This run uses the ASAP7 PDK with modified .lib files. The gates' delay, capacitance and power values were changed, so the results differ from those of the original ASAP7. The other PDK files (.lef, .gds, wire RC) are unchanged.

==> config.mk <==
export PLATFORM = asap7
export DESIGN_NAME = eq_tdm_bank
export DESIGN_NICKNAME = d
export VERILOG_FILES = /design/src/rtl/eq_tdm_bank.sv
export SDC_FILE = /design/constraint.sdc
export NUM_CORES = 2
export LEC_CHECK = 0
export BC_NLDM_LIB_FILES = /design/modified/asap7sc7p5t_AO_RVT_FF_nldm_211120.lib /design/modified/asap7sc7p5t_INVBUF_RVT_FF_nldm_220122.lib /design/modified/asap7sc7p5t_OA_RVT_FF_nldm_211120.lib /design/modified/asap7sc7p5t_SIMPLE_RVT_FF_nldm_211120.lib /design/modified/asap7sc7p5t_SEQ_RVT_FF_nldm_220123.lib
export BUFFER_PORTS_ARGS = -buffer_cell BUFx4_ASAP7_75t_R
export CAP_MARGIN = 20
export CELL_PAD_IN_SITES_DETAIL_PLACEMENT = 1
export CELL_PAD_IN_SITES_GLOBAL_PLACEMENT = 2
export CORE_MARGIN = 1.5
export CORE_UTILIZATION = 47
export CORNER = BC
export CTS_BUF_LIST = BUFx8_ASAP7_75t_R
export DETAILED_ROUTE_END_ITERATION = 8
export PLACE_DENSITY_LB_ADDON = 0.08
export SYNTH_ARGS = -nofsm -noshare
export SYNTH_HDL_FRONTEND = slang
export SYNTH_SLANG_ARGS = --single-unit
==> constraint.sdc <==
# times in ps, capacitances in fF
create_clock -name clk -period 2460 [get_ports clk]
set_clock_uncertainty 5 [all_clocks]
set_input_delay 738 -clock clk [delete_from_list [all_inputs] [get_ports clk]]
set_output_delay 738 -clock clk [all_outputs]
set_load 2 [all_outputs]
==> src/rtl/eq_tdm_bank.sv <==
`default_nettype none
// ============================================================================
//  Module   : eq_tdm_bank
//  Purpose  : N-band graphic equaliser. A single time-multiplexed MAC runs
//             BANDS runtime-loadable FIR banks over a shared delay line.
//             Each band result is scaled by its slider gain and summed, and
//             the sum is saturated to one output sample.
//  Revision : 1.0  initial release
// ============================================================================
module eq_tdm_bank #(
    parameter int DATA_W = 16,
    parameter int COEF_W = 16,
    parameter int TAPS   = 15,
    parameter int BANDS  = 8,
    parameter int GAIN_W = 5
) (
    input  logic                             clk,
    input  logic                             rst,
    input  logic                             in_valid,
    output logic                             in_ready,
    input  logic signed [DATA_W-1:0]         in_data,
    input  logic                             bypass,
    input  logic [BANDS*GAIN_W-1:0]          gain,
    input  logic                             coef_we,
    input  logic [((BANDS > 1) ? $clog2(BANDS) : 1)-1:0] coef_band,
    input  logic [((TAPS  > 1) ? $clog2(TAPS)  : 1)-1:0] coef_tap,
    input  logic signed [COEF_W-1:0]         coef_wdata,
    output logic                             coef_drop,
    output logic                             out_valid,
    output logic signed [DATA_W-1:0]         out_data
);

    localparam int BAND_W    = (BANDS > 1) ? $clog2(BANDS) : 1;
    localparam int TAP_W     = (TAPS  > 1) ? $clog2(TAPS)  : 1;
    localparam int PROD_W    = DATA_W + COEF_W;
    localparam int ACC_W     = PROD_W + TAP_W;
    localparam int SCL_W     = DATA_W + GAIN_W + 1;
    localparam int SUM_W     = DATA_W + GAIN_W + BAND_W + 1;
    localparam int GAIN_FRAC = 4;   // gain code 16 is unity

    localparam logic [BAND_W-1:0] C_BAND_LAST = BAND_W'(BANDS - 1);
    localparam logic [TAP_W-1:0]  C_TAP_LAST  = TAP_W'(TAPS - 1);
    localparam logic signed [DATA_W-1:0] C_MAX = {1'b0, {(DATA_W-1){1'b1}}};
    localparam logic signed [DATA_W-1:0] C_MIN = {1'b1, {(DATA_W-1){1'b0}}};

    typedef enum logic [1:0] {
        S_IDLE  = 2'd0,
        S_MAC   = 2'd1,
        S_SCALE = 2'd2
    } state_t;

    state_t                     state_q;
    logic [BAND_W-1:0]          band_q;
    logic [TAP_W-1:0]           tap_q;
    logic signed [ACC_W-1:0]    acc_q;
    logic signed [SUM_W-1:0]    sum_q;
    logic [BANDS*GAIN_W-1:0]    gain_q;
    logic signed [DATA_W-1:0]   x_q    [TAPS];
    logic signed [COEF_W-1:0]   coef_q [BANDS][TAPS];
    logic                       out_valid_q;
    logic signed [DATA_W-1:0]   out_data_q;
    logic                       coef_drop_q;

    logic                       w_accept;
    logic                       w_coef_ok;
    logic signed [DATA_W-1:0]   w_x;
    logic signed [COEF_W-1:0]   w_h;
    logic signed [PROD_W-1:0]   w_prod;
    logic signed [ACC_W-1:0]    w_acc_d;
    logic signed [ACC_W-1:0]    w_acc_sh;
    logic signed [DATA_W-1:0]   w_band;
    logic [GAIN_W-1:0]          w_gain;
    logic signed [SCL_W-1:0]    w_scl_full;
    logic signed [SCL_W-1:0]    w_scl;
    logic signed [SUM_W-1:0]    w_sum_d;
    logic signed [DATA_W-1:0]   w_out;

    // Clamp a wide signed value into DATA_W bits: in range when every bit
    // from the DATA_W-1 sign position upward agrees.
    function automatic logic signed [DATA_W-1:0] sat_acc(input logic signed [ACC_W-1:0] v);
        logic [ACC_W-DATA_W:0] hi;
        hi = v[ACC_W-1:DATA_W-1];
        if ((&hi) || !(|hi)) return v[DATA_W-1:0];
        else if (v[ACC_W-1]) return C_MIN;
        else                 return C_MAX;
    endfunction

    function automatic logic signed [DATA_W-1:0] sat_sum(input logic signed [SUM_W-1:0] v);
        logic [SUM_W-DATA_W:0] hi;
        hi = v[SUM_W-1:DATA_W-1];
        if ((&hi) || !(|hi)) return v[DATA_W-1:0];
        else if (v[SUM_W-1]) return C_MIN;
        else                 return C_MAX;
    endfunction

    assign in_ready  = (state_q == S_IDLE);
    assign out_valid = out_valid_q;
    assign out_data  = out_data_q;
    assign coef_drop = coef_drop_q;

    assign w_accept  = in_valid && (state_q == S_IDLE);
    // A write is only safe while the MAC is idle and no sample is being taken.
    assign w_coef_ok = coef_we && (state_q == S_IDLE) && !in_valid &&
                       (coef_band <= C_BAND_LAST) && (coef_tap <= C_TAP_LAST);

    // MAC and band scaling datapath for the current band/tap position.
    always_comb begin
        w_x        = x_q[tap_q];
        w_h        = coef_q[band_q][tap_q];
        w_prod     = w_x * w_h;
        w_acc_d    = acc_q + {{(ACC_W-PROD_W){w_prod[PROD_W-1]}}, w_prod};
        w_acc_sh   = acc_q >>> COEF_W;
        w_band     = sat_acc(w_acc_sh);
        w_gain     = gain_q[band_q*GAIN_W +: GAIN_W];
        w_scl_full = w_band * $signed({1'b0, w_gain});
        w_scl      = w_scl_full >>> GAIN_FRAC;
        w_sum_d    = sum_q + {{(SUM_W-SCL_W){w_scl[SCL_W-1]}}, w_scl};
        w_out      = sat_sum(w_sum_d);
    end

    // Frame sequencer: accept, per-band MAC/SCALE passes, output update.
    always_ff @(posedge clk) begin
        if (rst) begin
            state_q     <= S_IDLE;
            band_q      <= '0;
            tap_q       <= '0;
            acc_q       <= '0;
            sum_q       <= '0;
            gain_q      <= '0;
            out_valid_q <= 1'b0;
            out_data_q  <= '0;
            for (int k = 0; k < TAPS; k++) x_q[k] <= '0;
        end else begin
            out_valid_q <= 1'b0;
            case (state_q)
                S_IDLE: begin
                    if (w_accept) begin
                        for (int k = TAPS-1; k > 0; k--) x_q[k] <= x_q[k-1];
                        x_q[0] <= in_data;
                        gain_q <= gain;
                        sum_q  <= '0;
                        acc_q  <= '0;
                        band_q <= '0;
                        tap_q  <= '0;
                        if (bypass) begin
                            out_data_q  <= in_data;
                            out_valid_q <= 1'b1;
                        end else begin
                            state_q <= S_MAC;
                        end
                    end
                end
                S_MAC: begin
                    acc_q <= w_acc_d;
                    if (tap_q == C_TAP_LAST) state_q <= S_SCALE;
                    else                     tap_q   <= tap_q + TAP_W'(1);
                end
                S_SCALE: begin
                    sum_q <= w_sum_d;
                    acc_q <= '0;
                    tap_q <= '0;
                    if (band_q == C_BAND_LAST) begin
                        out_data_q  <= w_out;
                        out_valid_q <= 1'b1;
                        state_q     <= S_IDLE;
                    end else begin
                        band_q  <= band_q + BAND_W'(1);
                        state_q <= S_MAC;
                    end
                end
                default: state_q <= S_IDLE;
            endcase
        end
    end

    // Coefficient store with write-rejection pulse.
    always_ff @(posedge clk) begin
        if (rst) begin
            coef_drop_q <= 1'b0;
            for (int b = 0; b < BANDS; b++)
                for (int k = 0; k < TAPS; k++)
                    coef_q[b][k] <= '0;
        end else begin
            coef_drop_q <= coef_we && !w_coef_ok;
            if (w_coef_ok) coef_q[coef_band][coef_tap] <= coef_wdata;
        end
    end

endmodule
`default_nettype wire

==> asap7_excerpts/config.mk <==
# From asap7/config.mk (excerpt)
# The design's config.mk overrides what is set with ?=.
export DONT_USE_CELLS          = *x1p*_ASAP7* *xp*_ASAP7*
export DONT_USE_CELLS          += SDF* ICG*
export MIN_ROUTING_LAYER       ?= M2
export MIN_CLK_ROUTING_LAYER   ?= M4
export MAX_ROUTING_LAYER       ?= M7
==> asap7_excerpts/tech.lef <==
# From asap7/lef/asap7_tech_1x_201209.lef (excerpt)
LAYER M2
  TYPE ROUTING ;
  DIRECTION HORIZONTAL ;
  WIDTH 0.018 ;
  PITCH 0.045 0.036 ;
END M2
LAYER M3
  TYPE ROUTING ;
  DIRECTION VERTICAL ;
  PITCH 0.036 ;
  WIDTH 0.018 ;
END M3
LAYER M4
  TYPE ROUTING ;
  DIRECTION HORIZONTAL ;
  PITCH 0.048 ;
  WIDTH 0.024 ;
END M4
LAYER M5
  TYPE ROUTING ;
  DIRECTION VERTICAL ;
  PITCH 0.048 ;
  WIDTH 0.024 ;
END M5
LAYER M6
  TYPE ROUTING ;
  DIRECTION HORIZONTAL ;
  PITCH 0.064 ;
  WIDTH 0.032 ;
END M6
LAYER M7
  TYPE ROUTING ;
  DIRECTION VERTICAL ;
  PITCH 0.064 ;
  WIDTH 0.032 ;
  TYPE ROUTING ;
  DIRECTION VERTICAL ;
END M7
# From asap7/lef/asap7sc7p5t_28_R_1x_220121a.lef (excerpt)
SITE asap7sc7p5t
  CLASS CORE ;
  SIZE 0.054 BY 0.270 ;
END asap7sc7p5t
==> asap7_excerpts/setRC.tcl <==
# From asap7/setRC.tcl (excerpt)
# kohm/um and fF/um, for estimates until the routed wires are extracted.
set_layer_rc -layer M2 -resistance 4.62311E-02 -capacitance 1.84542E-01
set_layer_rc -layer M3 -resistance 3.63251E-02 -capacitance 1.53955E-01
set_layer_rc -layer M4 -resistance 2.03083E-02 -capacitance 1.89434E-01
set_layer_rc -layer M5 -resistance 1.93005E-02 -capacitance 1.71593E-01
set_layer_rc -layer M6 -resistance 1.18619E-02 -capacitance 1.76146E-01
set_layer_rc -layer M7 -resistance 1.25311E-02 -capacitance 1.47030E-01
set_wire_rc -signal -resistance 3.23151E-02 -capacitance 1.73323E-01
set_wire_rc -clock -resistance 5.13971E-02 -capacitance 1.44549E-01
==> asap7_excerpts/modified/cells.lib <==
/* Modified .lib (not the original ASAP7 values) */
/* Excerpt of the modified library that the flow read. Cells: for some kinds of gate, the type with
   the most instances after synthesis. It also covers part of the worst setup path after synthesis.
   Delay tables are given for some arcs of that path, cut to the rows and columns near its slews and
   loads. Where several tables fit an arc's edges, the slowest sets its delay; tables that set no
   delay on this path are left out. Further tables are examples, with their first few index points
   only. All files have the units and conditions of the first. Other cells, attributes and tables
   are omitted. */
/* /design/modified/asap7sc7p5t_AO_RVT_FF_nldm_211120.lib (modified) */
library (asap7sc7p5t_AO_RVT_FF_nldm_211120) {
  delay_model : table_lookup;
  capacitive_load_unit (1,ff);
  leakage_power_unit : "1pW";
  time_unit : "1ps";
  voltage_unit : "1V";
  nom_voltage : 0.77;
  lu_table_template (delay_template_7x7_x1) {
    variable_1 : input_net_transition;
    variable_2 : total_output_net_capacitance;
  }
  cell (AO21x1_ASAP7_75t_R) {
    area : 0.08748;
    leakage_power () {
      value : 38.5471;
    }
    pin (Y) {
      direction : output;
      function : "(A1 * A2) + (B)";
      max_capacitance : 46.08;
      timing () {
        related_pin : "A1";
        timing_sense : positive_unate;
        timing_type : combinational;
        cell_rise (delay_template_7x7_x1) {
          index_1 ("5, 10, 20");
          index_2 ("0.72, 1.44, 2.88");
          values ( \
            "10.9519, 12.9723, 16.5911", \
            "11.7317, 13.7554, 17.3694", \
            "13.0228, 15.0835, 18.736" \
          );
        }
      }
    }
    pin (A1) {
      direction : input;
      capacitance : 0.75641;
    }
    pin (A2) {
      direction : input;
      capacitance : 0.773691;
    }
    pin (B) {
      direction : input;
      capacitance : 0.774045;
    }
  }
}
/* /design/modified/asap7sc7p5t_INVBUF_RVT_FF_nldm_220122.lib (modified) */
library (asap7sc7p5t_INVBUF_RVT_FF_nldm_211120) {
  lu_table_template (delay_template_7x7_x1) {
    variable_1 : input_net_transition;
    variable_2 : total_output_net_capacitance;
  }
  power_lut_template (power_template_7x7_x1) {
    variable_1 : input_transition_time;
    variable_2 : total_output_net_capacitance;
  }
  cell (BUFx2_ASAP7_75t_R) {
    area : 0.0729;
    leakage_power () {
      value : 38.2706;
    }
    pin (Y) {
      direction : output;
      function : "A";
      max_capacitance : 92.16;
      timing () {
        related_pin : "A";
        timing_sense : positive_unate;
        timing_type : combinational;
        cell_fall (delay_template_7x7_x1) {
          index_1 ("5, 10");
          index_2 ("2.88, 5.76, 11.52, 23.04");
          values ( \
            "8.42697, 10.4873, 14.236, 21.5037", \
            "9.31235, 11.3569, 15.1044, 22.3802" \
          );
        }
      }
      internal_power () {
        related_pin : "A";
        rise_power (power_template_7x7_x1) {
          index_1 ("5, 10");
          index_2 ("1.44, 2.88, 5.76");
          values ( \
            "0.223054, 0.233233, 0.244037", \
            "0.216377, 0.225241, 0.235526" \
          );
        }
      }
    }
    pin (A) {
      direction : input;
      capacitance : 0.68668;
    }
  }
  cell (INVx1_ASAP7_75t_R) {
    area : 0.04374;
    leakage_power () {
      value : 18.2651;
    }
    pin (Y) {
      direction : output;
      function : "!A";
      max_capacitance : 46.08;
      timing () {
        related_pin : "A";
        timing_sense : negative_unate;
        timing_type : combinational;
        cell_rise (delay_template_7x7_x1) {
          index_1 ("10, 20, 40");
          index_2 ("5.76, 11.52");
          values ( \
            "12.3146, 21.5144", \
            "14.4435, 23.6141", \
            "18.6712, 27.9872" \
          );
        }
      }
    }
    pin (A) {
      direction : input;
      capacitance : 0.704227;
    }
  }
}
/* /design/modified/asap7sc7p5t_OA_RVT_FF_nldm_211120.lib (modified) */
library (asap7sc7p5t_OA_RVT_FF_nldm_211120) {
  lu_table_template (delay_template_7x7_x1) {
    variable_1 : input_net_transition;
    variable_2 : total_output_net_capacitance;
  }
  power_lut_template (power_template_7x7_x1) {
    variable_1 : input_transition_time;
    variable_2 : total_output_net_capacitance;
  }
  cell (OA21x2_ASAP7_75t_R) {
    area : 0.10206;
    leakage_power () {
      value : 76.9554;
    }
    pin (Y) {
      direction : output;
      function : "(A1 * B) + (A2 * B)";
      max_capacitance : 92.16;
      internal_power () {
        related_pin : "B";
        when : "(!A1 * A2)";
        rise_power (power_template_7x7_x1) {
          index_1 ("5, 10, 20");
          index_2 ("1.44, 2.88");
          values ( \
            "0.289641, 0.303045", \
            "0.281771, 0.294285", \
            "0.275426, 0.284381" \
          );
        }
      }
    }
    pin (A1) {
      direction : input;
      capacitance : 0.828598;
    }
    pin (A2) {
      direction : input;
      capacitance : 0.868977;
    }
    pin (B) {
      direction : input;
      capacitance : 0.85267;
    }
  }
  cell (OAI21x1_ASAP7_75t_R) {
    area : 0.11664;
    pin (Y) {
      direction : output;
      function : "(!A1 * !A2) + (!B)";
      max_capacitance : 46.08;
      timing () {
        related_pin : "B";
        timing_sense : negative_unate;
        timing_type : combinational;
        when : "(!A1 * A2)";
        cell_rise (delay_template_7x7_x1) {
          index_1 ("10, 20, 40");
          index_2 ("0.72, 1.44");
          values ( \
            "3.34681, 4.10495", \
            "4.35534, 5.38654", \
            "5.72436, 7.12663" \
          );
        }
      }
    }
    pin (A1) {
      direction : input;
      capacitance : 1.66054;
    }
    pin (A2) {
      direction : input;
      capacitance : 1.44575;
    }
    pin (B) {
      direction : input;
      capacitance : 1.84771;
    }
  }
}
/* /design/modified/asap7sc7p5t_SIMPLE_RVT_FF_nldm_211120.lib (modified) */
library (asap7sc7p5t_SIMPLE_RVT_FF_nldm_250407) {
  lu_table_template (delay_template_7x7) {
    variable_1 : input_net_transition;
    variable_2 : total_output_net_capacitance;
  }
  cell (AND2x2_ASAP7_75t_R) {
    area : 0.08748;
    cell_leakage_power : 52.092;
    leakage_power () {
      value : 52.092;
    }
    pin (Y) {
      direction : output;
      function : "(A * B)";
      max_capacitance : 92.16;
    }
    pin (A) {
      direction : input;
      capacitance : 0.571182;
    }
    pin (B) {
      direction : input;
      capacitance : 0.582781;
    }
  }
  cell (AND4x1_ASAP7_75t_R) {
    area : 0.10206;
    pin (Y) {
      direction : output;
      function : "(A * B * C * D)";
      max_capacitance : 46.08;
      timing () {
        related_pin : "A";
        timing_sense : positive_unate;
        timing_type : combinational;
        cell_rise (delay_template_7x7) {
          index_1 ("20, 40, 80");
          index_2 ("0.72, 1.44, 2.88");
          values ( \
            "20.0491, 22.5755, 26.8142", \
            "23.3791, 25.9532, 30.3149", \
            "28.2642, 30.798, 35.072" \
          );
        }
      }
    }
    pin (A) {
      direction : input;
      capacitance : 0.664166;
    }
    pin (B) {
      direction : input;
      capacitance : 0.619998;
    }
    pin (C) {
      direction : input;
      capacitance : 0.618232;
    }
    pin (D) {
      direction : input;
      capacitance : 0.636357;
    }
  }
  cell (FAx1_ASAP7_75t_R) {
    area : 0.20412;
    cell_leakage_power : 78.5322;
    leakage_power () {
      value : 78.5322;
    }
    pin (CON) {
      direction : output;
      function : "(!A * !B) + (!A * !CI) + (!B * !CI)";
      max_capacitance : 46.08;
      timing () {
        related_pin : "A";
        timing_sense : negative_unate;
        timing_type : combinational;
        cell_rise (delay_template_7x7) {
          index_1 ("5, 10");
          index_2 ("0.72, 1.44");
          values ( \
            "10.1132, 12.8347", \
            "11.0883, 13.819" \
          );
        }
      }
    }
    pin (SN) {
      direction : output;
      function : "(A * B * !CI) + (A * !B * CI) + (!A * B * CI) + (!A * !B * !CI)";
      max_capacitance : 46.08;
    }
    pin (A) {
      direction : input;
      capacitance : 2.16588;
    }
    pin (B) {
      direction : input;
      capacitance : 2.3765;
    }
    pin (CI) {
      direction : input;
      capacitance : 1.75037;
    }
  }
  cell (NAND2x1_ASAP7_75t_R) {
    area : 0.08748;
    cell_leakage_power : 32.13;
    leakage_power () {
      value : 32.13;
    }
    pin (Y) {
      direction : output;
      function : "(!A) + (!B)";
      max_capacitance : 46.08;
      timing () {
        related_pin : "B";
        timing_sense : negative_unate;
        timing_type : combinational;
        cell_fall (delay_template_7x7) {
          index_1 ("10, 20");
          index_2 ("2.88, 5.76");
          values ( \
            "8.63179, 13.1936", \
            "10.7826, 15.5807" \
          );
        }
      }
    }
    pin (A) {
      direction : input;
      capacitance : 1.40267;
    }
    pin (B) {
      direction : input;
      capacitance : 1.40471;
    }
  }
  cell (NOR2x1_ASAP7_75t_R) {
    area : 0.08748;
    cell_leakage_power : 38.0745;
    leakage_power () {
      value : 38.0745;
    }
    pin (Y) {
      direction : output;
      function : "(!A * !B)";
      max_capacitance : 46.08;
      timing () {
        related_pin : "A";
        timing_sense : negative_unate;
        timing_type : combinational;
        cell_rise (delay_template_7x7) {
          index_1 ("5, 10, 20");
          index_2 ("0.72, 1.44");
          values ( \
            "3.36357, 4.30004", \
            "3.96774, 4.9341", \
            "4.74611, 5.89828" \
          );
        }
      }
    }
    pin (A) {
      direction : input;
      capacitance : 1.03497;
    }
    pin (B) {
      direction : input;
      capacitance : 1.04898;
    }
  }
  cell (OR2x2_ASAP7_75t_R) {
    area : 0.08748;
    pin (Y) {
      direction : output;
      function : "(A) + (B)";
      max_capacitance : 92.16;
      timing () {
        related_pin : "A";
        timing_sense : positive_unate;
        timing_type : combinational;
        cell_fall (delay_template_7x7) {
          index_1 ("20, 40, 80");
          index_2 ("1.44, 2.88");
          values ( \
            "11.4234, 12.8233", \
            "13.3841, 14.8307", \
            "16.2098, 17.7342" \
          );
        }
      }
    }
    pin (A) {
      direction : input;
      capacitance : 0.631531;
    }
    pin (B) {
      direction : input;
      capacitance : 0.629246;
    }
  }
  cell (OR3x1_ASAP7_75t_R) {
    area : 0.08748;
    cell_leakage_power : 46.5963;
    leakage_power () {
      value : 46.5963;
    }
    pin (Y) {
      direction : output;
      function : "(A) + (B) + (C)";
      max_capacitance : 46.08;
    }
    pin (A) {
      direction : input;
      capacitance : 0.719065;
    }
    pin (B) {
      direction : input;
      capacitance : 0.674506;
    }
    pin (C) {
      direction : input;
      capacitance : 0.710895;
    }
  }
  cell (XNOR2x2_ASAP7_75t_R) {
    area : 0.16038;
    cell_leakage_power : 89.5317;
    leakage_power () {
      value : 89.5317;
    }
    pin (Y) {
      direction : output;
      function : "(A * B) + (!A * !B)";
      max_capacitance : 92.16;
      timing () {
        related_pin : "A";
        timing_sense : non_unate;
        timing_type : combinational;
        cell_rise (delay_template_7x7) {
          index_1 ("5, 10");
          index_2 ("1.44, 2.88");
          values ( \
            "12.8559, 14.2617", \
            "13.5722, 14.9814" \
          );
        }
      }
    }
    pin (A) {
      direction : input;
      capacitance : 1.39609;
    }
    pin (B) {
      direction : input;
      capacitance : 1.3085;
    }
  }
}
/* /design/modified/asap7sc7p5t_SEQ_RVT_FF_nldm_220123.lib (modified) */
library (asap7sc7p5t_SEQ_RVT_FF_nldm_220123) {
  lu_table_template (delay_template_7x7) {
    variable_1 : input_net_transition;
    variable_2 : total_output_net_capacitance;
  }
  power_lut_template (passive_power_template_7x1) {
    variable_1 : input_transition_time;
  }
  cell (DFFHQNx1_ASAP7_75t_R) {
    area : 0.2916;
    leakage_power () {
      value : 85.8979;
    }
    pin (QN) {
      direction : output;
      function : "IQN";
      max_capacitance : 46.08;
      timing () {
        related_pin : "CLK";
        timing_sense : non_unate;
        timing_type : rising_edge;
        cell_rise (delay_template_7x7) {
          index_1 ("5, 10");
          index_2 ("0.72, 1.44, 2.88");
          values ( \
            "19.9154, 21.8809, 25.0944", \
            "20.8434, 22.7854, 26.0026" \
          );
        }
      }
    }
    pin (CLK) {
      direction : input;
      capacitance : 0.615972;
      internal_power () {
        when : "(!D * !QN)";
        fall_power (passive_power_template_7x1) {
          index_1 ("5, 10, 20");
          values ( \
            "0.678842, 0.673363, 0.668486" \
          );
        }
      }
    }
    pin (D) {
      direction : input;
      capacitance : 0.733193;
    }
    ff (IQN,IQNN) {
      clocked_on : "CLK";
      next_state : "!D";
    }
  }
}
Results with the modified .lib:
# After elaboration in Yosys (flattened, before gate mapping)
# Memory sizes are Yosys's and may differ from the RTL's. A register that Yosys moved wholly into a read port is not among the register bits.
# Cells that the tools add are included.
# word_totals
regBits,128
mem_bits_rw,2160
input_bits,84
output_inout_bits,19
word_cells,141
memories,2
# memory_table
name,words,width,rd,rd_clocked_by_memory_dff,wr,line,source
coef_q,8,240,1,1,8,59,logic signed [COEF_W-1:0] coef_q [BANDS][TAPS];
x_q,15,16,15,1,15,58,logic signed [DATA_W-1:0] x_q [TAPS];
# op_classes
n_addsub,4
multipliers,3
magnitude_cmp,4
eq_ne,11
n_shift,1
mux,63
bitwise_logic,17
reduce_logical,27
# ops
operator,n
$mux 240,3
$mux 16,25
$reduce_or 240->1,1
$pmux 36 s3,1
$bmux 16 s4,1
$demux 16 s4,1
$pmux 25 s2,1
$shiftx 40x7->5,1
$add 36x36->36,1
$mux 36,1
$mul 16x16->32,1
$pmux 16 s2,1
$add 25x25->25,1
$mux 25,1
$mul 16x6->22,1
$mux 4,4
$mux 3,5
$or 1x1->1,15
$mux 1,12
$pmux 4 s3,1
$ge 5x5->1 const B,2
$ne 2x2->1 const B,5
$not 4->5,2
$reduce_and 10->1,1
other kinds (26),42

# Depth between registers and ports, before layout
# depth
depth_word,12
depth_mapped,56

# Worst setup path after synthesis
# OpenSTA, ideal clock, no wires.
# synth_path
path_type,input port to flip-flop
from,in rst
to,mem coef_q[0][100] in the netlist's numbering
setup_ps,8.7
t_arrival_ps,896.3
t_required_ps,2446.3
slack_ps,1550.0
cell_stages,11
path_buffers,4
cell_sequence,BUFx2 -> INVx1 -> AND4x1 -> AND3x1 -> BUFx2 -> NAND2x1 -> OR2x2 -> BUFx2 -> BUFx2 -> OAI21x1 -> OA21x2
# synth_lines
item,line,source
from (decl),18,"input logic rst,"
to (decl),59,

# The excerpt's cells in the synthesized netlist
# synth_cell_usage
cell_type,n,total_area_um2
DFFHQNx1,2295,669.222
INVx1,1747,76.414
OA21x2,1714,174.931
BUFx2,1471,107.236
OAI21x1,1350,157.464
NAND2x1,1001,87.567
OR3x1,841,73.571
AO21x1,834,72.958
AND2x2,558,48.814
FAx1,273,55.725
XNOR2x2,196,31.434
NOR2x1,181,15.834
OR2x2,174,15.222
AND4x1,37,3.776
types not in the excerpt (38),2375,294.399
total,15047,1884.567

# Cell delays on the worst setup path before layout
# OpenSTA, ideal clock, no wires.
# synth_path_start
path_type,input port to flip-flop
input_arrival_ps,738.0
# synth_path_arcs
cell_type,pins,edges,in_slew_ps,fanout,load_fF,arc_delay_ps
BUFx2,A to Y,fall to fall,0.0,10,7.17,10.5
INVx1,A to Y,fall to rise,11.2,9,6.73,14.1
AND4x1,A to Y,rise to rise,25.4,4,2.61,27.0
AND3x1,C to Y,rise to rise,19.1,3,3.49,24.3
BUFx2,A to Y,rise to rise,22.0,10,8.30,14.7
NAND2x1,B to Y,rise to fall,14.9,8,5.05,13.2
OR2x2,A to Y,fall to fall,21.2,1,0.69,10.8
BUFx2,A to Y,fall to fall,3.6,5,5.75,10.2
BUFx2,A to Y,fall to fall,9.3,10,18.48,19.4
OAI21x1,B to Y,fall to rise,26.0,1,0.85,5.0
OA21x2,B to Y,rise to rise,7.7,1,0.73,9.0
# synth_capture
t_arrival_ps,896.3
t_required_ps,2446.3
slack_ps,1550.0

Results with the modified .lib:
==> impl_metrics.yaml <==
placement:
  globalplace.congestion: 0.582
  dp_hpwl_um: 32900
  post-place-cells: 14400
  io_buffers: 102
finish:
  final_net_count: 14400
  drive_gt1_share_pct: 31.3
  syn2layout_area_growth_pct: 0.146
  antennaDiodeCount: 0
  layoutNonFillerInstCount: 14900
  fin_util_pct: 47.2
floorplan:
  ios: 103
  die_area_sq_mm: 0.00440
  initial_core_util_pct: 47.1
  die_height_um: 66.3
  core-area_sq_mm: 0.00400
  die_w_um: 66.3
  rows: 234
critical_path:
  rr_endpoint: "acc_q[34]"
  crit_family: "compound AO/OA/AOI/OAI gates"
  crit_type: "reg -> reg"
  required_ps: 2501
  ff2ff_setup_slack_ps: 1342
  cp_max_fo: 88
  crit_top_cell: "FAx1"
  worstRegToRegCells: 43
  slowest_stage: "AO221x1"
  crit_path_end_kind: "flip-flop"
  worst_setup_path_start_kind: "flip-flop"
  slowest_delay_ps: 61
  cp.arrival_ps: 1159
  cp_num_buf_inv: 7
pwr:
  seqPwrFrac_pct: 47.8
  vdd_ir_drop_max_uv: 722
  leakage_nw: 778
  p_int_w: 0.00203
  p_comb_share_pct: 7.9
  p_sw_w: 0.000770
  clock_power_share_pct: 44.4
  power_density_mw_per_mm2: 1480
  sw_frac_of_total_pct: 27.5
clock_tree:
  clk_latency_ps: 60
  clock_tree.buffer_depth: 4
  cts-root-buf: "BUFx8"
  ctsHoldBuffers: 0
  cts_tree: "done"
  numCtsBuffers: 273
  ctsResizeCount: 0
  cts_setup_buffers: 0
  htree_levels: 5
  clk_pin_slew_ps: 8
  cts.sink_count: 2295
min_path:
  min_to: "x_q[9][5]"
  worstHoldStart: "x_q[8][5]"
  holdPathStages: 1
  hold_path_class: "reg -> reg"
global_route:
  grt_pass1_wl_um: 77400
  grt_pass1_vias: 125000
  grtUsageTotal_pct: 14.0
  m4_usage_pct: 2.74
  grt_use_m3_pct: 29.8
  top_usage_layer: "M2"
  m2_usage_pct: 33.5
  grt_max_degree: 152
  overflow: 0
synthesis:
  ys_seq_elements: 2295
  netlist_instances: 15000
  ys.flop_type: "DFFHQNx1"
  yosysSeqAreaShare_pct: 35.5
  synthesis.area_sq_mm: 0.00188
  synth.net_count: 15400
  async_flop_share_pct: 0
  synth.distinct_cells: 52
  yosysWarnings: 2
  synth_area_per_cell_sq_um: 0.125
sta:
  period_share_pct: 45.4
  worst_slew_margin_rel_pct: -21.0
  tightest_slew_ps: 387
  fmax_mhz: 895
  rsz0062_at_grt: "false"
  slew_violations: 194
  setup_tns_ps: 0
  min_period_ps: 1118
  hold_viol_final: 0
  setup_viol: 0
job:
  maxCapViolations: 0
run_status:
  status: "complete, but fails checks"
  failed_checks: "max-slew violations"
drt:
  drc_errors: 0
  avgRoutedWirePerCell_um: 3.60
  first_iter_violations: 3371
  viasPerCell: 9.24
  wl_um: 53700
  via_count: 138000
  ant_nets: 0
  drt-pass1-iter-count: 6
==> layer usage <==
layer  up-vias  wire length (um)
M1       48800                 -
M2       81200             21100
M3        7016             26800
M4         725              4640
M5           8              1040
M6           8                27
M7           -                32
==> how the worst max path moves through the flow <==
stage / to / slack (ps) / cells past startpoint
floorplan: coef_q[0][100] / 1550 / 11
global placement: coef_q[4][170] / 1362 / 8
detailed placement: coef_q[6][160] / 1386 / 10
CTS: acc_q[34] / 1430 / 44
global route: acc_q[34] / 1359 / 43
finish: acc_q[34] / 1342 / 43
==> logic make-up (layout without fill, tap and decap cells) <==
family / count (synthesis) / after routing / share of synthesized area, %
xor+xnor: 260 / 260 / 2.22
buf+inv: 3333 / 2494 / 10.3
fa+ha+maj: 345 / 345 / 3.46
flops: 2295 / 2295 / 35.5
simple gates: 3069 / 3069 / 14.5
compound gates: 5745 / 5745 / 34.0
==> state kept, by name (all words and copies together), names as in the netlist, named ones only <==
signal,flops
coef_q,1920
x_q,240
gain_q,40
acc_q,36
sum_q,25
out_data,16
tap_q,4
band_q,3
state_q,2
coef_drop,1
out_valid,1
==> power groups by stage <==
stage	Sequential, W	Clock, W	Combinational (W)
CTS	0.00134	0.00125	0.000219
floorplan	0.00136	0	0.000189
detailed placement	0.00137	0	0.000218
global placement	0.00137	0	0.000216
finish	0.00134	0.00124	0.000220
global route	0.00134	0.00130	0.000227
==> per-stage QoR <==
stage	power [W]	worst slack (ps)	cell area (sq um)	hold WS [ps]
3_3_place_gp	0.00158	1362	1820	15.7
2_1_floorplan	0.00155	1550	1880	15.3
3_5_place_dp	0.00158	1386	1820	15.9
4_1_cts	0.00281	1430	1880	13.9
5_1_grt	0.00286	1359	1890	13.9
6_report	0.00280	1342	1890	14.8
==> synth_stat cells (17+ instances only) <==
cell type / instances / area [sq um]
INVx1: 1747 / 76.4
OAI21x1: 1350 / 157
XOR2x2: 59 / 9.46
AOI22x1: 42 / 6.12
OA21x2: 1714 / 175
AO33x2: 56 / 8.16
AO22x1: 93 / 12.2
DFFHQNx1: 2295 / 669
AO21x1: 834 / 73.0
OR3x1: 841 / 73.6
AND2x2: 558 / 48.8
BUFx3: 85 / 7.44
MAJx2: 72 / 9.45
NAND2x1: 1001 / 87.6
AOI21x1: 56 / 6.53
AOI211x1: 25 / 4.37
AND4x1: 37 / 3.78
OR4x1: 41 / 4.18
FAx1: 273 / 55.7
BUFx2: 1471 / 107
OAI22x1: 224 / 32.7
AOI221x1: 22 / 4.49
XNOR2x2: 196 / 31.4
AO32x1: 343 / 40.0
NOR2x1: 181 / 15.8
OA31x2: 17 / 3.72
BUFx4f: 18 / 2.10
OR2x2: 174 / 15.2
AO221x1: 29 / 4.23
AND3x1: 178 / 15.6
OA211x2: 892 / 104
==> cells in the final DEF, fill, tap and decap left out, drive strengths merged, types with 174 or more instances in the layout <==
master,Yosys,routed
DFFHQN,2295,2295
INV,1749,1875
OA21,1714,1714
OAI21,1350,1350
NAND2,1004,1004
OA211,892,892
OR3,842,842
AO21,836,836
BUF,1584,619
AND2,561,561
AO32,343,343
FA,273,273
OAI22,224,224
XNOR2,199,199
NOR2,181,181
AND3,179,179
OR2,174,174
==> worst register-to-register path: cells and delay by family, from the launching register on <==
family | cells | stage delay (ps)
AO/OA/AOI/OAI | 13 | 348
XOR/XNOR | 2 | 38
adder cells (fa/ha/maj) | 11 | 276
buffers and inverters | 7 | 219
flip-flops | 1 | 42
AND/OR/NAND/NOR | 10 | 180
==> cell type report <==
cell class | count | area (sq um)
Clock buffer | 341 | 59.7
Clock inverter | 126 | 6.46
Fill cell | 25200 | 2110
Inverter | 1749 | 76.6
Multi-Input combinational cell | 9419 | 1020
Sequential cell | 2295 | 669
Tap cell | 704 | 20.5
Timing Repair Buffer | 278 | 33.7
(Power assumes the default switching activity.)
